[config.mk]
export PLATFORM = asap7
export DESIGN_NAME = stage4_fast_serializer
export DESIGN_NICKNAME = d
export VERILOG_FILES = /design/src/rtl/stage4_fast_serializer.sv
export SDC_FILE = /design/constraint.sdc
export NUM_CORES = 2
export LEC_CHECK = 0
export ABC_CLOCK_PERIOD_IN_PS = 660
export BUFFER_PORTS_ARGS = -buffer_cell BUFx4_ASAP7_75t_R
export CORE_ASPECT_RATIO = 2
export CORE_MARGIN = 1
export CORE_UTILIZATION = 40
export CORNER = TC
export CTS_CLUSTER_DIAMETER = 40
export DETAILED_ROUTE_END_ITERATION = 10
export PLACE_DENSITY = 0.7
export RECOVER_POWER = 25
export SLEW_MARGIN = 20
export SYNTH_ARGS = -nofsm -noshare
export SYNTH_HDL_FRONTEND = slang
export SYNTH_SLANG_ARGS = --single-unit
[constraint.sdc]
# times in ps, capacitances in fF
create_clock -name clk -period 660 [get_ports clk]
set_clock_uncertainty 5 [all_clocks]
set_input_delay 132 -clock clk [delete_from_list [all_inputs] [get_ports clk]]
set_output_delay 132 -clock clk [all_outputs]
set_load 0.5 [all_outputs]
[src/rtl/stage4_fast_serializer.sv]
// -----------------------------------------------------------------------------
// stage4_fast_serializer
//
// Purpose:
//   Takes one block of three encoded FAST messages from the stage-3 field
//   encoder. Each message is left-aligned, with its presence map in the top
//   16 bits, and comes with a byte length. The block is streamed out one
//   byte at a time, MSB-first: the valid bytes of message 1, then message 2,
//   then message 3. Only one block is held at a time.
//
// Ports:
//   clk                     system clock, rising edge
//   rst_n                   asynchronous active-low reset (released synchronously upstream)
//   in_valid / in_ready     block handshake; a block is taken when both are high
//   message_fast_1..3       encoded messages, MSB-aligned, MSG_BITS wide
//   message_fast_length_1..3 valid byte count per message, LEN_BITS wide
//   out_data                current output byte
//   out_valid / out_ready   byte handshake toward the transmit stage
//   out_msg_end             marks the final byte of each message
//   out_last                marks the final byte of the block
//   len_err                 one-cycle pulse after accept if any length > MAX_LEN
//   blk_count               number of completed blocks (wraps)
// -----------------------------------------------------------------------------
module stage4_fast_serializer #(
    parameter int MSG_BITS = 344,
    parameter int LEN_BITS = 8,
    parameter int MAX_LEN  = MSG_BITS / 8,
    parameter int CNT_BITS = 16
) (
    input  logic                clk,
    input  logic                rst_n,
    input  logic                in_valid,
    output logic                in_ready,
    input  logic [MSG_BITS-1:0] message_fast_1,
    input  logic [MSG_BITS-1:0] message_fast_2,
    input  logic [MSG_BITS-1:0] message_fast_3,
    input  logic [LEN_BITS-1:0] message_fast_length_1,
    input  logic [LEN_BITS-1:0] message_fast_length_2,
    input  logic [LEN_BITS-1:0] message_fast_length_3,
    output logic [7:0]          out_data,
    output logic                out_valid,
    input  logic                out_ready,
    output logic                out_msg_end,
    output logic                out_last,
    output logic                len_err,
    output logic [CNT_BITS-1:0] blk_count
);

    // Byte counter width: it only has to reach MAX_LEN-1.
    localparam int CW = (MAX_LEN > 1) ? $clog2(MAX_LEN) : 1;
    localparam logic [LEN_BITS-1:0] MAX_LEN_L = LEN_BITS'(MAX_LEN);

    typedef enum logic {
        IDLE = 1'b0,
        SEND = 1'b1
    } state_t;

    // -------------------------------------------------------------------------
    // Input gathering and length saturation
    // -------------------------------------------------------------------------
    logic [MSG_BITS-1:0] msg_in  [3];
    logic [LEN_BITS-1:0] len_in  [3];
    logic [LEN_BITS-1:0] len_sat [3];
    logic [2:0]          len_over;

    assign msg_in[0] = message_fast_1;
    assign msg_in[1] = message_fast_2;
    assign msg_in[2] = message_fast_3;
    assign len_in[0] = message_fast_length_1;
    assign len_in[1] = message_fast_length_2;
    assign len_in[2] = message_fast_length_3;

    genvar gi;
    generate
        for (gi = 0; gi < 3; gi++) begin : g_len
            assign len_over[gi] = (len_in[gi] > MAX_LEN_L);
            assign len_sat[gi]  = len_over[gi] ? MAX_LEN_L : len_in[gi];
        end
    endgenerate

    // -------------------------------------------------------------------------
    // State
    // -------------------------------------------------------------------------
    state_t              state_q, state_d;
    logic [MSG_BITS-1:0] msg_q [3];
    logic [MSG_BITS-1:0] msg_d [3];
    logic [LEN_BITS-1:0] len_q [3];
    logic [LEN_BITS-1:0] len_d [3];
    logic [1:0]          idx_q, idx_d;
    logic [CW-1:0]       cnt_q, cnt_d;
    logic                len_err_q, len_err_d;
    logic [CNT_BITS-1:0] blk_count_q, blk_count_d;

    always_ff @(posedge clk or negedge rst_n) begin
        if (!rst_n) begin
            state_q     <= IDLE;
            idx_q       <= '0;
            cnt_q       <= '0;
            len_err_q   <= 1'b0;
            blk_count_q <= '0;
        end else begin
            state_q     <= state_d;
            idx_q       <= idx_d;
            cnt_q       <= cnt_d;
            len_err_q   <= len_err_d;
            blk_count_q <= blk_count_d;
        end
    end

    generate
        for (gi = 0; gi < 3; gi++) begin : g_cap
            always_ff @(posedge clk or negedge rst_n) begin
                if (!rst_n) begin
                    msg_q[gi] <= '0;
                    len_q[gi] <= '0;
                end else begin
                    msg_q[gi] <= msg_d[gi];
                    len_q[gi] <= len_d[gi];
                end
            end
        end
    endgenerate

    // -------------------------------------------------------------------------
    // Current message selection and byte extraction
    // -------------------------------------------------------------------------
    logic [MSG_BITS-1:0] msg_cur;
    logic [LEN_BITS-1:0] len_cur;
    logic                later_zero;   // no later message in the block carries bytes
    logic [7:0]          byte_arr [MAX_LEN];
    logic [7:0]          cur_byte;
    logic                last_byte;

    always_comb begin
        msg_cur    = msg_q[2];
        len_cur    = len_q[2];
        later_zero = 1'b1;
        case (idx_q)
            2'd0: begin
                msg_cur    = msg_q[0];
                len_cur    = len_q[0];
                later_zero = (len_q[1] == '0) && (len_q[2] == '0);
            end
            2'd1: begin
                msg_cur    = msg_q[1];
                len_cur    = len_q[1];
                later_zero = (len_q[2] == '0);
            end
            default: begin
                msg_cur    = msg_q[2];
                len_cur    = len_q[2];
                later_zero = 1'b1;
            end
        endcase
    end

    // Byte k of the message sits at bits [MSG_BITS-1-8k -: 8].
    generate
        for (gi = 0; gi < MAX_LEN; gi++) begin : g_bytes
            assign byte_arr[gi] = msg_cur[MSG_BITS-1-8*gi -: 8];
        end
    endgenerate

    always_comb begin
        cur_byte = byte_arr[0];
        for (int k = 1; k < MAX_LEN; k++) begin
            if (cnt_q == CW'(k)) begin
                cur_byte = byte_arr[k];
            end
        end
    end

    assign last_byte = (LEN_BITS'(cnt_q) == (len_cur - LEN_BITS'(1)));

    // -------------------------------------------------------------------------
    // Next-state and outputs
    // -------------------------------------------------------------------------
    logic advance;   // current message finished (last byte sent or skipped)

    always_comb begin
        state_d     = state_q;
        msg_d       = msg_q;
        len_d       = len_q;
        idx_d       = idx_q;
        cnt_d       = cnt_q;
        len_err_d   = 1'b0;
        blk_count_d = blk_count_q;
        advance     = 1'b0;
        in_ready    = 1'b0;
        out_valid   = 1'b0;
        out_data    = 8'h00;
        out_msg_end = 1'b0;
        out_last    = 1'b0;

        case (state_q)
            IDLE: begin
                in_ready = 1'b1;
                if (in_valid) begin
                    msg_d     = msg_in;
                    len_d     = len_sat;
                    idx_d     = 2'd0;
                    cnt_d     = '0;
                    len_err_d = |len_over;
                    state_d   = SEND;
                end
            end

            SEND: begin
                if (len_cur == '0) begin
                    // Empty message: spend one bubble cycle and move on.
                    advance = 1'b1;
                end else begin
                    out_valid   = 1'b1;
                    out_data    = cur_byte;
                    out_msg_end = last_byte;
                    out_last    = last_byte && later_zero;
                    if (out_ready) begin
                        if (last_byte) begin
                            advance = 1'b1;
                        end else begin
                            cnt_d = cnt_q + CW'(1);
                        end
                    end
                end

                if (advance) begin
                    cnt_d = '0;
                    if (idx_q == 2'd2) begin
                        idx_d       = 2'd0;
                        state_d     = IDLE;
                        blk_count_d = blk_count_q + CNT_BITS'(1);
                    end else begin
                        idx_d = idx_q + 2'd1;
                    end
                end
            end

            default: begin
                state_d = IDLE;
            end
        endcase
    end

    assign len_err   = len_err_q;
    assign blk_count = blk_count_q;

endmodule

==> run_results.csv <==
group,metric,value,unit
drt,initialDrtViolationCount,1961,
global_route,grtUsagem3,31.83,%
logic_synthesis,yosys_warnings,1,
timing,setup_ws,-194.4,ps
worst_setup_path,arrival,717,ps
power_and_ir_drop,finalPower,10940,uW
worst_setup_path,cp_common_cell,"AO21x1",
drt,drtPass1Iterations,4,
worst_setup_path,critical_path_class,"reg2out",
floorplan,start_util,40.27,%
floorplan,rows,237,
cts,numCtsBuffers,53,
timing,rsz0062_at_grt,"true",
worst_setup_path,cp_max_fo,5,
drt,m3WireLength,14870,um
timing,min_period_over_period,129.5,%
worst_setup_path,path_delay_family,"compound AO/OA/AOI/OAI gates",
cts,cts_tree,"done",
power_and_ir_drop,leakagePower,0.7911,uW
worst_setup_path,cpMaxStageDelayCell,"DFFASRHQNx1",
timing,relSlewSlack,-81.73,%
cts,clk_pin_slew,18,ps
placed_design,dpl.hpwl,23660,um
worst_setup_path,worstSetupEndpointType,"output port",
logic_synthesis,syn_area,826.5,um2
global_route,grt_use_m2,32.71,%
final_layout,layout-drive-gt1-share,30.96,%
cts,cts-htree-levels,2,
final_layout,num_antenna_cells,0,
logic_synthesis,ys_async_sr_fraction,100.0,%
final_layout,fill_cells,10230,
placed_design,dp_slack,-94.94,ps
run_status,outcome,"finished, violations left",
floorplan,die_h,66.28,um
timing,tightestPinTransition,581.5,ps
floorplan,core,2053,um2
logic_synthesis,synth_xor_area_share,0.3122,%
timing,hold_violations,0,
cts,clk_latency,98,ps
timing,min_period,854.4,ps
logic_synthesis,synth_seq_cells,1076,
power_and_ir_drop,p_per_area,10380,nW/um2
global_route,grtUsageTotal,15.52,%
final_layout,syn_to_final_growth,27.47,%
timing,slew_viol_final,396,
global_route,grt_max_degree,153,
global_route,use_m4,6.698,%
drt,wire_per_inst,3.504,um
drt,drtAntennaViolNets,0,
flow_run,maxCapViolations,2,
drt,via_count,67870,
cts,hold_buffers,0,
drt,wl_m2,9089,um
cts,numClockSinks,1076,
worst_setup_path,path_buf_inv,3,
floorplan,die-area,2263,um2
worst_setup_path,max_stage_delay,72,ps
global_route,grt-busiest-layer,"M2",
global_route,grt_pass1_vias,59360,
floorplan,ioPinCount,1089,
global_route,grt_pass1_wl,41710,um
logic_synthesis,synth-simple-area-share,20.67,%
worst_setup_path,cp-start-kind,"register",
logic_synthesis,synth_comb_area_leader,"compound AO/OA/AOI/OAI gates",
drt,wl_m4,4829,um
drt,wirelength,30420,um
drt,via_per_inst,7.818,
cts,cts_buffer_depth,3,
logic_synthesis,synthFlopType,"DFFASRHQNx1",
placed_design,portBuffers,1088,
logic_synthesis,avgSynthCellArea,0.1417,um2
logic_synthesis,ys_types,34,
logic_synthesis,syn_inst,5831,
min_path,hold_class,"reg2reg",
final_layout,layout.nets,9105,
logic_synthesis,seq_area_frac_synth,49.35,%
logic_synthesis,synth_adder_area_share,0,%
global_route,grt_remaining_overflow,0,
timing,setup_viol,20,
cts,clockRootBuffer,"BUFx16f",
logic_synthesis,synth-compound-area-share,23.29,%
run_status,failed_checks,"max-capacitance violations, max-slew violations, negative setup slack",
worst_setup_path,path_cells,"BUFx6f > BUFx6f > NAND2x1 > OA211x2 > OR4x1 > AND2x2 > AO32x1 > OA21x2 > OR4x1 > AO21x1 > AO21x1 > AO21x1 > AO21x1 > OA211x2 > OA22x2 > OR4x1 > AO32x1 > BUFx4",
power_and_ir_drop,vdd_drop_max,6163,uV
timing,clock.fmax,1.170,GHz
drt,drcViolationCount,0,
timing,holdWs,50.34,ps
placed_design,gp_congestion,0.6401,
floorplan,die_x,34.14,um
worst_setup_path,cp_data_required_time,523,ps
flip-flops by register name, indices dropped and copies added, names as in the netlist:
| signal | count |
|---|---|
| msg_q | 1032 |
| len_q | 18 |
| blk_count | 16 |
| cnt_q | 6 |
| idx_q | 2 |
| len_err | 1 |
| state_q | 1 |
layout by cell type (no fill, tap or decap), types with 24 or more instances in the layout:
| cell type | Yosys | final |
|---|---|---|
| BUFx4 | 0 | 1077 |
| AOI21x1 | 50 | 50 |
| NAND2x1 | 371 | 367 |
| OAI21x1 | 33 | 33 |
| TIEHIx1 | 1 | 1076 |
| BUFx3 | 2 | 318 |
| OR4x1 | 42 | 42 |
| INVx1 | 417 | 411 |
| OA21x2 | 185 | 185 |
| OA211x2 | 430 | 430 |
| AND4x1 | 28 | 25 |
| NOR2x1 | 831 | 830 |
| AND3x1 | 333 | 330 |
| BUFx12f | 0 | 24 |
| AO21x1 | 1118 | 1111 |
| OR3x1 | 125 | 123 |
| DFFASRHQNx1 | 1076 | 1076 |
| OR2x2 | 121 | 121 |
| BUFx24 | 0 | 59 |
| BUFx6f | 0 | 89 |
| AND2x2 | 46 | 43 |
| AOI211x1 | 28 | 28 |
logic make-up (layout without fill, tap and decap cells):
group / Yosys count / count (layout)
AND/OR/NAND/NOR: 1930 / 1930
AO/OA/AOI/OAI: 1920 / 1920
flip-flops: 1076 / 1076
buffers and inverters: 888 / 2070
XOR/XNOR: 16 / 16
other: 1 / 1076
cells in the mapped netlist, types with 42 or more instances:
library cell | number | area share [%]
AND3x1 | 333 | 3.5
DFFASRHQNx1 | 1076 | 49
OR4x1 | 42 | 0.52
AND2x2 | 46 | 0.49
AO21x1 | 1118 | 12
OA211x2 | 430 | 6.1
NOR2x1 | 831 | 8.8
OA21x2 | 185 | 2.3
OR3x1 | 125 | 1.3
INVx1 | 417 | 2.2
AOI21x1 | 50 | 0.71
OR2x2 | 121 | 1.3
NAND2x1 | 371 | 3.9
BUFx2 | 469 | 4.1
metal layers:
layer,vias up,share of wire [%]
M1,23210,-
M2,37720,30
M3,6188,49
M4,733,16
M5,11,5.3
M6,4,0.026
M7,-,0.0033
cell type report:
type | instances | area [um2] | area share (%)
tap | 593 | 17.29 | 1.641
multi-input combinational | 3866 | 366.9 | 34.82
clock inverter | 26 | 3.820 | 0.3626
timing repair buffer | 1555 | 166.0 | 15.75
tie | 1076 | 47.06 | 4.467
inverter | 417 | 18.41 | 1.748
clock buffer | 72 | 26.21 | 2.488
sequential | 1076 | 407.9 | 38.72
worst reg2reg max path: stages (launching register included):
cell	delay, ps
DFFASRHQNx1	72
BUFx6f	28
BUFx12f	20
BUFx12f	23
BUFx12f	20
BUFx6f	15
BUFx6f	15
BUFx12f	16
NAND2x1	10
OA211x2	41
OR4x1	50
OA31x2	29
OR4x1	35
AO221x1	34
OA21x2	27
OR5x1	61
OR5x1	57
OR4x1	44
OR3x1	34
OR3x1	35
OR3x1	38
NOR2x1	18
XNOR2x1	23
timing repair:
item,CTS,global route
setup endpoints to repair,17,19
setup buffers,39,10
gates cloned,6,1
resized for setup,104,29
pin swaps,91,50
path summary, 6_finish.rpt:
| path | depth (start not counted) | end | from | slack (ps) |
|---|---|---|---|---|
| min in group asynchronous | 1 | msg_q[213]$_DFFE_PN0P_ | rst_n | 122 |
| max in group asynchronous | 2 | msg_q[102]$_DFFE_PN0P_ | rst_n | 96 |
| max reg2reg | 22 | blk_count[15]$_DFFE_PN0P_ | idx_q[0]$_DFFE_PN0P_ | -114 |
| max | 18 | out_data[3] | idx_q[0]$_DFFE_PN0P_ | -194 |
| min reg2reg | 1 | len_q[20]$_DFFE_PN0P_ | len_q[20]$_DFFE_PN0P_ | 50 |
| min | 1 | len_q[20]$_DFFE_PN0P_ | len_q[20]$_DFFE_PN0P_ | 50 |
power by group:
part / total (uW) / leakage (uW) / internal, uW / switching, uW
clock network: 1630 / 0.0455 / 911 / 720
logic: 5290 / 0.556 / 2870 / 2420
registers: 4020 / 0.189 / 3310 / 707
total: 10900 / 0.791 / 7090 / 3840
metrics by stage:
| step | instances | utilization (%) | cell area [um2] | setup TNS, ps |
|---|---|---|---|---|
| 5_1_grt | 8681 | 51.33 | 1054 | -2409 |
| 3_3_place_gp | 8524 | 49.21 | 1010 | -828.0 |
| 2_1_floorplan | 6906 | - | 874.3 | 0 |
| 6_report | 8681 | 51.33 | 1054 | -2159 |
| 4_1_cts | 8666 | 51.10 | 1049 | -2090 |
| 3_5_place_dp | 8524 | 49.21 | 1010 | -871.3 |
(Power assumes the default switching activity.)
